[src/rtl/spine_uplink_tx.sv]
`default_nettype none
// ============================================================================
// Module   : spine_uplink_tx
// Brief    : Leaf-side packet transmitter into one spine router leaf port with
//            credit-based pacing; SPINE_UPLINK_CHKSUM_EN adds an XOR tail flit.
// Revision : 1.0 - initial release
// ============================================================================
module spine_uplink_tx #(
    parameter logic [3:0] GROUP_ID   = 4'b1000,
    parameter logic [1:0] LEAF_ID    = 2'd0,
    parameter int         DWIDTH     = 16,
    parameter int         FIFO_DEPTH = 8,
    parameter int         CW         = $clog2(FIFO_DEPTH + 1)
) (
    input  logic              clk,
    input  logic              reset,
    input  logic              req_valid,
    output logic              req_ready,
    input  logic [5:0]        req_dest,
    input  logic [3:0]        req_len,
    input  logic [DWIDTH-1:0] pl_data,
    input  logic              pl_valid,
    output logic              pl_ready,
    output logic [DWIDTH-1:0] spine_in_data,
    output logic              spine_in_valid,
    input  logic              credit_return,
    output logic [CW-1:0]     credit_count,
    output logic              busy,
    output logic              len_err
);

`ifdef SPINE_UPLINK_CHKSUM_EN
    typedef enum logic [1:0] {S_IDLE = 2'd0, S_HDR = 2'd1, S_PAY = 2'd2, S_TAIL = 2'd3} state_t;
`else
    typedef enum logic [1:0] {S_IDLE = 2'd0, S_HDR = 2'd1, S_PAY = 2'd2} state_t;
`endif

    localparam logic [CW-1:0] c_credit_max = CW'(FIFO_DEPTH);

    state_t            r_state;
    logic [CW-1:0]     r_credit;
    logic [DWIDTH-1:0] r_data;
    logic              r_valid;
    logic              r_len_err;
    logic [5:0]        r_dest;
    logic [2:0]        r_last_idx;   // requested length minus one
    logic [2:0]        r_cnt;
`ifdef SPINE_UPLINK_CHKSUM_EN
    logic [DWIDTH-1:0] r_acc;
`endif

    logic              w_has_credit;
    logic              w_pay_hs;
    logic              w_send;
    logic              w_ret;
    logic              w_len_ok;
    logic [CW-1:0]     w_credit_next;
    logic [DWIDTH-1:0] w_header;

    always_comb begin
        w_has_credit = (r_credit != '0);
        w_pay_hs     = (r_state == S_PAY) && pl_valid && w_has_credit;
        w_send       = w_has_credit && (r_state != S_IDLE) && ((r_state != S_PAY) || pl_valid);
        // A return while already full has no matching flit in flight.
        w_ret        = credit_return && (r_credit != c_credit_max);
        w_credit_next = r_credit + {{(CW-1){1'b0}}, w_ret} - {{(CW-1){1'b0}}, w_send};
        w_len_ok     = (req_len != 4'd0) && (req_len <= 4'd8);
        w_header       = '0;
        w_header[15:0] = {1'b1, r_dest, GROUP_ID, LEAF_ID, r_last_idx};
    end

    always_ff @(posedge clk or negedge reset) begin
        if (!reset) begin
            r_state    <= S_IDLE;
            r_credit   <= c_credit_max;
            r_data     <= '0;
            r_valid    <= 1'b0;
            r_len_err  <= 1'b0;
            r_dest     <= '0;
            r_last_idx <= '0;
            r_cnt      <= '0;
`ifdef SPINE_UPLINK_CHKSUM_EN
            r_acc      <= '0;
`endif
        end else begin
            r_credit  <= w_credit_next;
            r_valid   <= w_send;
            r_len_err <= 1'b0;
            case (r_state)
                S_IDLE: begin
                    if (req_valid) begin
                        if (w_len_ok) begin
                            r_dest     <= req_dest;
                            r_last_idx <= req_len[2:0] - 3'd1;
                            r_cnt      <= '0;
                            r_state    <= S_HDR;
                        end else begin
                            r_len_err  <= 1'b1;
                        end
                    end
                end
                S_HDR: begin
                    if (w_has_credit) begin
                        r_data  <= w_header;
`ifdef SPINE_UPLINK_CHKSUM_EN
                        r_acc   <= w_header;
`endif
                        r_state <= S_PAY;
                    end
                end
                S_PAY: begin
                    if (w_pay_hs) begin
                        r_data <= pl_data;
                        r_cnt  <= r_cnt + 3'd1;
`ifdef SPINE_UPLINK_CHKSUM_EN
                        r_acc  <= r_acc ^ pl_data;
                        if (r_cnt == r_last_idx) r_state <= S_TAIL;
`else
                        if (r_cnt == r_last_idx) r_state <= S_IDLE;
`endif
                    end
                end
`ifdef SPINE_UPLINK_CHKSUM_EN
                S_TAIL: begin
                    if (w_has_credit) begin
                        r_data  <= r_acc;
                        r_state <= S_IDLE;
                    end
                end
`endif
                default: r_state <= S_IDLE;
            endcase
        end
    end

    assign req_ready      = (r_state == S_IDLE);
    assign busy           = (r_state != S_IDLE);
    assign pl_ready       = (r_state == S_PAY) && w_has_credit;
    assign spine_in_data  = r_data;
    assign spine_in_valid = r_valid;
    assign credit_count   = r_credit;
    assign len_err        = r_len_err;

endmodule
`default_nettype wire

[config.mk]
export PLATFORM = asap7
export DESIGN_NAME = spine_uplink_tx
export DESIGN_NICKNAME = d
export VERILOG_FILES = /design/src/rtl/spine_uplink_tx.sv
export SDC_FILE = /design/constraint.sdc
export NUM_CORES = 1
export LEC_CHECK = 0
export BUFFER_PORTS_ARGS = -buffer_cell BUFx4_ASAP7_75t_R
export CORE_UTILIZATION = 47
export CORNER = TC
export CTS_BUF_LIST = BUFx4_ASAP7_75t_R BUFx8_ASAP7_75t_R
export DETAILED_ROUTE_END_ITERATION = 10
export GPL_TIMING_DRIVEN = 0
export PLACE_DENSITY = 0.81
export SETUP_SLACK_MARGIN = 30.0
export SLEW_MARGIN = 20
export SYNTH_ARGS = -nofsm -noshare
export SYNTH_HDL_FRONTEND = slang
export SYNTH_SLANG_ARGS = --single-unit
[constraint.sdc]
# times in ps, capacitances in fF
create_clock -name clk -period 765 [get_ports clk]
set_input_delay 76.5 -clock clk [delete_from_list [all_inputs] [get_ports clk]]
set_output_delay 76.5 -clock clk [all_outputs]
set_load 5 [all_outputs]
==> impl_metrics.json, run 1 <==
{
  "start_util_pct": 48.5,
  "dr.pass1.iters": 5,
  "dp.cells": 358,
  "wl_per_cell_um": 1.52,
  "io_pins": 56,
  "num_vias": 2233,
  "multi_input_area_um2": 13.8,
  "p_total_uw": 371,
  "drt-m2-wl_um": 203,
  "hpwl_um": 448,
  "antennaDiodeCount": 0,
  "final_cells": 365,
  "grt_max_degree": 37,
  "gr-total-overflow": 0,
  "hold_viol": 0,
  "worst-path-max-fanout": 10,
  "path_clk_slew_ps": 22,
  "clock_latency_ps": 54,
  "numPortBuffers": 55,
  "fmaxAchievable_ghz": 2.71,
  "hold_buffers": 0,
  "busiest_layer": "M2",
  "fin_crit_ps": 369,
  "endpoint_kind": "output pin",
  "track_usage_pct": 7.05,
  "cts.htree.levels": 2,
  "tns_ps": 0,
  "place_ws_ps": 436,
  "critical_path_class": "flop to output pin",
  "ctsResizeCount": 0,
  "period_share_pct": 48.3,
  "first_iter_violations": 41,
  "grt_util_m4_pct": 2.41,
  "cp_data_required_time_ps": 689,
  "m3_usage_pct": 13.8,
  "m3_length_um": 261,
  "ys_warn_count": 1,
  "maxCapViolations": 0,
  "drive_above_1_share_pct": 42.7,
  "fp-row-count": 29,
  "grt_pass1_wl_um": 908,
  "cts_buffers": 5,
  "leakage_uw": 0.0292,
  "crit_path_start_kind": "flop",
  "drt-total-wl_um": 553,
  "core_um2": 62.6,
  "die_h_um": 10.0,
  "yosysTopAreaCell": "DFFASRHQNx1",
  "post_synth_num_cell_types": 34,
  "cts_tree": "done",
  "hold_class": "input port to async pin",
  "die_x_um": 10.0,
  "yosysTopAreaCellShare_pct": 45.0,
  "slew_violations": 0,
  "outcome": "complete, no violations",
  "max-slew-margin-rel_pct": 73.2,
  "final_common_cell": "BUFx4",
  "regArea_um2": 13.6,
  "synth_cells": 210,
  "antenna_left": 0,
  "viasPerCell": 6.12,
  "fin_ws_ps": 396,
  "drc": 0,
  "peakVddDrop_uv": 2040,
  "clock_sinks": 36,
  "worst_pin_slew_ps": 85.9,
  "grt_pass1_vias": 2102,
  "gp_congestion": 0.537,
  "skew_ps": 3.15,
  "mostFrequentLayoutCells": "BUFx4 (60), DFFASRHQNx1 (36), TIEHIx1 (36), INVx1 (33), OA21x2 (21)",
  "syn_to_final_growth_pct": 32.0,
  "fillers": 359,
  "finish.utilization_pct": 64.0,
  "die_area_um2": 101,
  "syn_area_per_cell_um2": 0.144,
  "finalSetupViolCount": 0,
  "final_nets": 339,
  "wl_m4_um": 49,
  "synth_area_um2": 30.3,
  "rsz0062_at_grt": "no",
  "cts_setup_buffers": 0,
  "cp_data_arrival_time_ps": 293,
  "cts-root-buf": "BUFx4",
  "grt_util_m2_pct": 14.8,
  "synth_area_leaders": "DFFASRHQNx1 (45%), OA21x2 (7.1%), AO221x1 (6.7%), INVx1 (4.8%), OR3x1 (4.3%)",
  "clk_path_buf_depth": 2,
  "seq_area_frac_synth_pct": 45.0,
  "p_per_area_nw_per_um2": 9280,
  "synth_seq_cells": 36
}
==> cells in the mapped netlist (all sizes together) <==
| library cell | count |
|---|---|
| DFFASRHQN | 36 |
| INV | 36 |
| OA21 | 21 |
| AO21 | 17 |
| OR3 | 16 |
| AO221 | 14 |
| BUF | 13 |
| AND3 | 11 |
| AND2 | 8 |
| XNOR2 | 7 |
| OAI21 | 6 |
| AOI21 | 4 |
| NAND2 | 4 |
| AND4 | 3 |
| AO211 | 2 |
| OA211 | 2 |
| OR4 | 2 |
| XOR2 | 2 |
| AO32 | 1 |
| FA | 1 |
| OAI22 | 1 |
| OR2 | 1 |
| OR5 | 1 |
| TIEHI | 1 |
==> cells by family after synthesis <==
group	count (synthesis)	synth area share (%)
other	1	0.144
adders and majority gates	1	0.673
and+or+nand+nor	46	14.1
DFF	36	45.0
AOI/OAI and AO/OA	68	26.0
xor gates and xnor gates	9	4.76
buffers and inverters	49	9.32
==> through the flow <==
stage          hold slack [ps]  instance area, µm²
3_5_place_dp              69.6                39.2
5_1_grt                   31.5                40.0
3_3_place_gp              68.4                39.2
6_report                  31.2                40.0
2_1_floorplan             49.8                31.9
4_1_cts                   34.2                40.0
==> final timing paths <==
check                      slack, ps                         to  cells after the start                 startpoint
min                               31  credit_count[2]$_DFF_PN0_                      1                      reset
max                              396                   pl_ready                      5  credit_count[3]$_DFF_PN1_
max in group asynchronous        685  credit_count[3]$_DFF_PN1_                      1                      reset
max reg2reg                      429  credit_count[2]$_DFF_PN0_                      7     r_state[1]$_DFFE_PN0P_
min reg2reg                       69  r_last_idx[0]$_DFFE_PN0P_                      1  r_last_idx[0]$_DFFE_PN0P_
min in group clk                  50      r_dest[5]$_DFFE_PN0P_                      2                req_dest[5]
==> report_power, final <==
group	switching, µW	total, µW	internal (µW)	leakage [µW]
Clock	17.4	37.9	20.5	0.00107
Sequential	17.5	113	95.5	0.00642
Combinational	109	221	112	0.0217
Total	143	371	228	0.0292
==> critical path: stages, from the launching register on <==
cell	delay (ps)
DFFASRHQNx1	83
AND4x2	50
BUFx3	30
INVx1	19
AND2x2	25
BUFx4	30
==> area by class of cell <==
type | instances | share of cell area, %
Clock buffer | 7 | 2.15
Sequential cell | 36 | 34.1
Timing Repair Buffer | 55 | 14.0
Inverter | 36 | 4.04
Multi-Input combinational cell | 124 | 34.5
Buffer | 13 | 3.02
Tap cell | 58 | 4.22
Tie cell | 36 | 3.93
==> registers in the layout, summed over array words and instances, names as in the netlist <==
register	cells
r_state	2
spine_in_data	16
credit_count	4
len_err	1
r_cnt	3
spine_in_valid	1
r_dest	6
r_last_idx	3
==> per-layer routing <==
metal	vias to the layer above	part of all wire, %
M6	0	0
M4	34	8.9
M1	877	-
M2	1191	37
M3	131	47
M5	0	6.9
M7	-	0
Note: power is estimated with default switching activity, not from simulation.
==> inputs of run 2 (changes only) <==
==> constraint.sdc (replaced) <==
# times in ps, capacitances in fF
create_clock -name clk -period 372 [get_ports clk]
set_input_delay 37.2 -clock clk [delete_from_list [all_inputs] [get_ports clk]]
set_output_delay 37.2 -clock clk [all_outputs]
set_load 5 [all_outputs]
==> run 2 against run 1 <==
  * Via count increased by 2.1%
  * Utilization increased by 0.12 points
  * Clock skew about the same
  * Non-clock buffer count increased by 1
  * Global-route usage about the same
  * Wire length increased by 0.18%
  * Cell area increased by 0.18%
  * Setup slack got worse by 360 ps
  * Register-to-register slack got worse by 390 ps
  * Die area unchanged
  * Clock power increased by 110%
  * Critical endpoint is now credit_count[2]$_DFF_PN0_
  * Largest cell class unchanged
  * Largest power group unchanged
==> impl_metrics.json, run 2 (synthesis results as in run 1) <==
{
  "p_total_uw": 764,
  "rsz0062_at_grt": "no",
  "critPathBufInv": 1,
  "die_area_um2": 101,
  "die_h_um": 10.0,
  "endpoint_kind": "flop",
  "gr-total-overflow": 0,
  "wl_per_cell_um": 1.51,
  "syn_to_final_growth_pct": 32.2,
  "antennaDiodeCount": 0,
  "skew_ps": 3.12,
  "first_iter_violations": 45,
  "busiest_layer": "M2",
  "design_area_um2": 40.1,
  "largest_register_ffs": 16,
  "max-slew-margin-rel_pct": 72.3,
  "tns_ps": 0,
  "cp_top_family": "XOR/XNOR gates",
  "die_x_um": 10.0,
  "critical_path_class": "flop to flop",
  "clock_latency_ps": 54,
  "outcome": "complete, no violations",
  "hold_slack_ps": 6.45,
  "worst-path-max-fanout": 10,
  "viasPerCell": 6.23,
  "leakage_uw": 0.0293,
  "ctsResizeCount": 0,
  "worst_pin_slew_ps": 88.5,
  "grt_util_m4_pct": 2.41,
  "grt_util_m2_pct": 14.8,
  "fin_crit_ps": 337,
  "fillers": 360,
  "r2r_start": "r_state[1]$_DFFE_PN0P_",
  "cts.htree.levels": 2,
  "slowest_delay_ps": 87,
  "dp.cells": 358,
  "cp_data_required_time_ps": 410,
  "hold_buffers": 1,
  "clk_path_buf_depth": 2,
  "cts-root-buf": "BUFx4",
  "finalSetupViolCount": 0,
  "peakVddDrop_uv": 4190,
  "cp_common_cell": "XNOR2x2",
  "start_util_pct": 48.5,
  "place_area_um2": 39.2,
  "drt-total-wl_um": 554,
  "core_um2": 62.6,
  "p_per_area_nw_per_um2": 19100,
  "grt_max_degree": 37,
  "drc": 0,
  "final_cells": 366,
  "slowest_stage": "DFFASRHQNx1",
  "period_share_pct": 90.5,
  "hold_class": "input port to async pin",
  "maxCapViolations": 0,
  "final_common_cell": "BUFx4",
  "final_nets": 340,
  "drive_above_1_share_pct": 42.9,
  "io_pins": 56,
  "hold_viol": 0,
  "fp-row-count": 29,
  "slew_violations": 0,
  "path_cells": "BUFx2 > OA21x2 > XNOR2x2 > OR2x2 > FAx1 > XNOR2x2 > XNOR2x2",
  "gp_congestion": 0.537,
  "hpwl_um": 448,
  "cp_data_arrival_time_ps": 375,
  "track_usage_pct": 7.05,
  "m3_usage_pct": 13.8,
  "cts_tree": "done",
  "fmaxAchievable_ghz": 2.97,
  "grt_pass1_vias": 2108,
  "antenna_left": 0,
  "startpoint": "r_state[1]$_DFFE_PN0P_",
  "grt_pass1_wl_um": 909,
  "dr.pass1.iters": 4,
  "cts_setup_buffers": 0,
  "path_clk_slew_ps": 22,
  "num_vias": 2280,
  "crit_path_start_kind": "flop",
  "numPortBuffers": 55,
  "cts_buffers": 5,
  "clock_sinks": 36,
  "mostFrequentLayoutCells": "BUFx4 (60), DFFASRHQNx1 (36), TIEHIx1 (36), INVx1 (33), OA21x2 (21)"
}
-- run 2: cell count changes in the layout (fill, tap and decap cells not counted) --
cell   change
BUFx2      +1
-- run 2: where the power goes --
| part | switching (µW) | internal (µW) | total (µW) |
|---|---|---|---|
| combinational | 224 | 230 | 454 |
| clock | 35.9 | 42.2 | 78.1 |
| sequential | 36.0 | 196 | 232 |
-- run 2: cell type report --
class / count / area (µm²) / share of cell area, %
clock buffer: 7 / 0.860 / 2.14
buffer: 13 / 1.21 / 3.02
inverter: 36 / 1.62 / 4.03
tie: 36 / 1.57 / 3.93
timing repair buffer: 56 / 5.69 / 14.2
tap: 58 / 1.69 / 4.22
multi-input combinational: 124 / 13.8 / 34.5
sequential: 36 / 13.6 / 34.0
-- run 2: final timing paths --
kind,slack (ps),to,cells after the start
worst max-delay path,35,credit_count[2]$_DFF_PN0_,7
worst min-delay path,6,credit_count[2]$_DFF_PN0_,2
worst max register to register,35,credit_count[2]$_DFF_PN0_,7
worst min register to register,69,r_last_idx[0]$_DFFE_PN0P_,1
max in group asynchronous,316,credit_count[3]$_DFF_PN1_,2
min in group clk,11,r_dest[5]$_DFFE_PN0P_,2
-- run 2: stage by stage --
step	util (%)	worst slack, ps
floorplan	-	55.6
global route	64.1	30.6
CTS	64.1	38.1
finish	64.1	35.4
detailed placement	62.6	43.4
global placement	62.6	44.5
-- run 2: worst reg2reg max path, stage delays in order (launching register included) --
cell         delay, ps
DFFASRHQNx1         87
BUFx2               46
OA21x2              32
XNOR2x2             37
OR2x2               25
FAx1                24
XNOR2x2             42
XNOR2x2             28
-- run 2: routing by layer --
metal	wire length (µm)	part of all wire, %
M7	0	0
M6	0	0
M5	38	6.9
M4	49	8.8
M3	263	47
M2	203	37
==> inputs of run 3 (changes only) <==
--- a/config.mk
+++ b/config.mk
@@ -6,6 +6,7 @@
 export NUM_CORES = 1
 export LEC_CHECK = 0
 export BUFFER_PORTS_ARGS = -buffer_cell BUFx4_ASAP7_75t_R
+export CORE_ASPECT_RATIO = 1.75
 export CORE_UTILIZATION = 47
 export CORNER = TC
 export CTS_BUF_LIST = BUFx4_ASAP7_75t_R BUFx8_ASAP7_75t_R
==> run 3 against run 2 <==
  * Hold slack improved by 1.0 ps
  * Combinational power barely moved
  * Sequential cell count did not move
  * Register-to-register slack improved by 3 ps
  * Sequential power barely moved
  * Utilization rose by 0.42 points
  * Largest cell class unchanged
  * Global-route usage rose by 0.15 points
  * Cell area rose by 1.5%
  * Setup slack improved by 2.6 ps
  * Fmax rose by 0.79%
  * First-iteration DRC count rose by 49%
  * Via count fell by 3.7%
==> impl_metrics.json, run 3 (synthesis results as in run 1) <==
{
  "grt_max_degree": 37,
  "core_um2": 63.1,
  "io_pins": 56,
  "cp_common_cell": "XNOR2x2",
  "final_nets": 340,
  "p_per_area_nw_per_um2": 18800,
  "clock_latency_ps": 55,
  "grt_pass1_vias": 2121,
  "leakage_uw": 0.0293,
  "drive_above_1_share_pct": 43.0,
  "drc": 0,
  "combPwrFrac_pct": 59.5,
  "rsz0062_at_grt": "no",
  "track_usage_pct": 7.20,
  "worst_pin_slew_ps": 89.6,
  "outcome": "complete, no violations",
  "num_vias": 2195,
  "hpwl_um": 476,
  "finish.utilization_pct": 64.5,
  "finalSetupViolCount": 0,
  "fin_crit_ps": 334,
  "startpoint": "r_state[1]$_DFFE_PN0P_",
  "endpoint_kind": "flop",
  "viasPerCell": 5.67,
  "r2r_start": "r_state[1]$_DFFE_PN0P_",
  "die_x_um": 8.07,
  "start_util_pct": 48.1,
  "cts_tree": "done",
  "path_clk_slew_ps": 20,
  "final_common_cell": "BUFx4",
  "fp-row-count": 39,
  "crit_path_start_kind": "flop",
  "switchingPower_uw": 295,
  "gp_congestion": 0.509,
  "largest_register_ffs": 16,
  "antennaDiodeCount": 0,
  "numPortBuffers": 55,
  "mostFrequentLayoutCells": "BUFx4 (62), DFFASRHQNx1 (36), TIEHIx1 (36), INVx1 (33), OA21x2 (21)",
  "die_area_um2": 102,
  "fillers": 359,
  "syn_to_final_growth_pct": 34.2,
  "cts_buffers": 5,
  "period_share_pct": 89.8,
  "cp_data_arrival_time_ps": 372,
  "sw_frac_of_total_pct": 38.6,
  "clk_path_buf_depth": 2,
  "p_int_uw": 469,
  "grt_pass1_wl_um": 931,
  "design_area_um2": 40.7,
  "hold_class": "input port to async pin",
  "regArea_um2": 13.6,
  "slowest_stage": "DFFASRHQNx1",
  "cts.htree.levels": 2,
  "die_h_um": 12.6,
  "cts-root-buf": "BUFx4",
  "dp.cells": 378,
  "first_iter_violations": 67,
  "ctsResizeCount": 0,
  "maxCapViolations": 0,
  "slowest_delay_ps": 85,
  "pwr-share-seq_pct": 30.4,
  "hold_viol": 0,
  "gr-total-overflow": 0,
  "final_cells": 387,
  "peakVddDrop_uv": 3870,
  "antenna_left": 0,
  "worst-path-max-fanout": 10,
  "wl_per_cell_um": 1.47,
  "fmaxAchievable_ghz": 2.99,
  "path_cells": "BUFx2 > OA21x2 > XNOR2x2 > OR2x2 > FAx1 > XNOR2x2 > XNOR2x2",
  "drt-total-wl_um": 568,
  "tns_ps": 0,
  "slew_violations": 0,
  "critical_path_class": "flop to flop",
  "place_area_um2": 39.8,
  "dr.pass1.iters": 4,
  "cp_data_required_time_ps": 410,
  "clock_sinks": 36,
  "max-slew-margin-rel_pct": 72.0,
  "skew_ps": 2.65,
  "multi_input_area_um2": 13.8,
  "pwr-share-clk_pct": 10.1
}
==> run 3: changes by cell type in the layout (fill, tap and decap cells not counted) <==
cell	change
BUFx8	-1
BUFx4	+2
==> run 3: path summary, 6_finish.rpt <==
kind	to	slack (ps)	depth (start not counted)
worst min register to register	r_last_idx[2]$_DFFE_PN0P_	69	1
max in group asynchronous	credit_count[3]$_DFF_PN1_	312	2
worst min-delay path	spine_in_data[14]$_DFFE_PN0P_	7	2
worst max register to register	credit_count[2]$_DFF_PN0_	38	7
worst max-delay path	credit_count[2]$_DFF_PN0_	38	7
min in group clk	r_dest[2]$_DFFE_PN0P_	11	2
==> run 3: layout make-up <==
| cell class | count | share of cell area, % |
|---|---|---|
| multi-input combinational | 124 | 33.9 |
| sequential | 36 | 33.5 |
| timing repair buffer | 56 | 14.0 |
| tap | 78 | 5.59 |
| inverter | 36 | 3.97 |
| tie | 36 | 3.87 |
| buffer | 13 | 2.97 |
| clock buffer | 8 | 2.18 |
==> run 3: stage by stage <==
step | setup WS [ps] | power, µW | hold slack (ps)
2_1_floorplan | 55.6 | 583 | 10.5
3_3_place_gp | 44.4 | 686 | 56.8
3_5_place_dp | 45.9 | 692 | 56.7
4_1_cts | 40.0 | 769 | 9.48
5_1_grt | 31.8 | 791 | 7.53
6_report | 38.0 | 765 | 7.49
==> run 3: power groups by stage <==
stage / combinational, µW / sequential (µW) / clock (µW)
finish: 455 / 233 / 77.6
global route: 472 / 236 / 82.7
CTS: 457 / 233 / 79.0
detailed placement: 456 / 236 / 0
global placement: 451 / 235 / 0
floorplan: 352 / 232 / 0
==> run 3: repair_timing <==
item	CTS	global route
hold buffers	1	0
setup buffers	0	0
endpoints found under the hold margin	35	0
==> run 3: per-layer routing <==
metal	GRT usage, %	vias up	routed length, µm
M7	0	-	0
M6	0	0	0
M5	4.07	0	36
M4	2.53	39	42
M3	16.5	109	321
M2	11.9	1167	167
M1	-	880	-
==> run 3: critical path, delay by kind of cell (launching register included) <==
kind	cells	cell delay, ps
AOI/OAI and AO/OA	1	32
xor gates and xnor gates	3	107
adders and majority gates	1	24
buffers and inverters	1	44
DFF	1	85
and+or+nand+nor	1	25
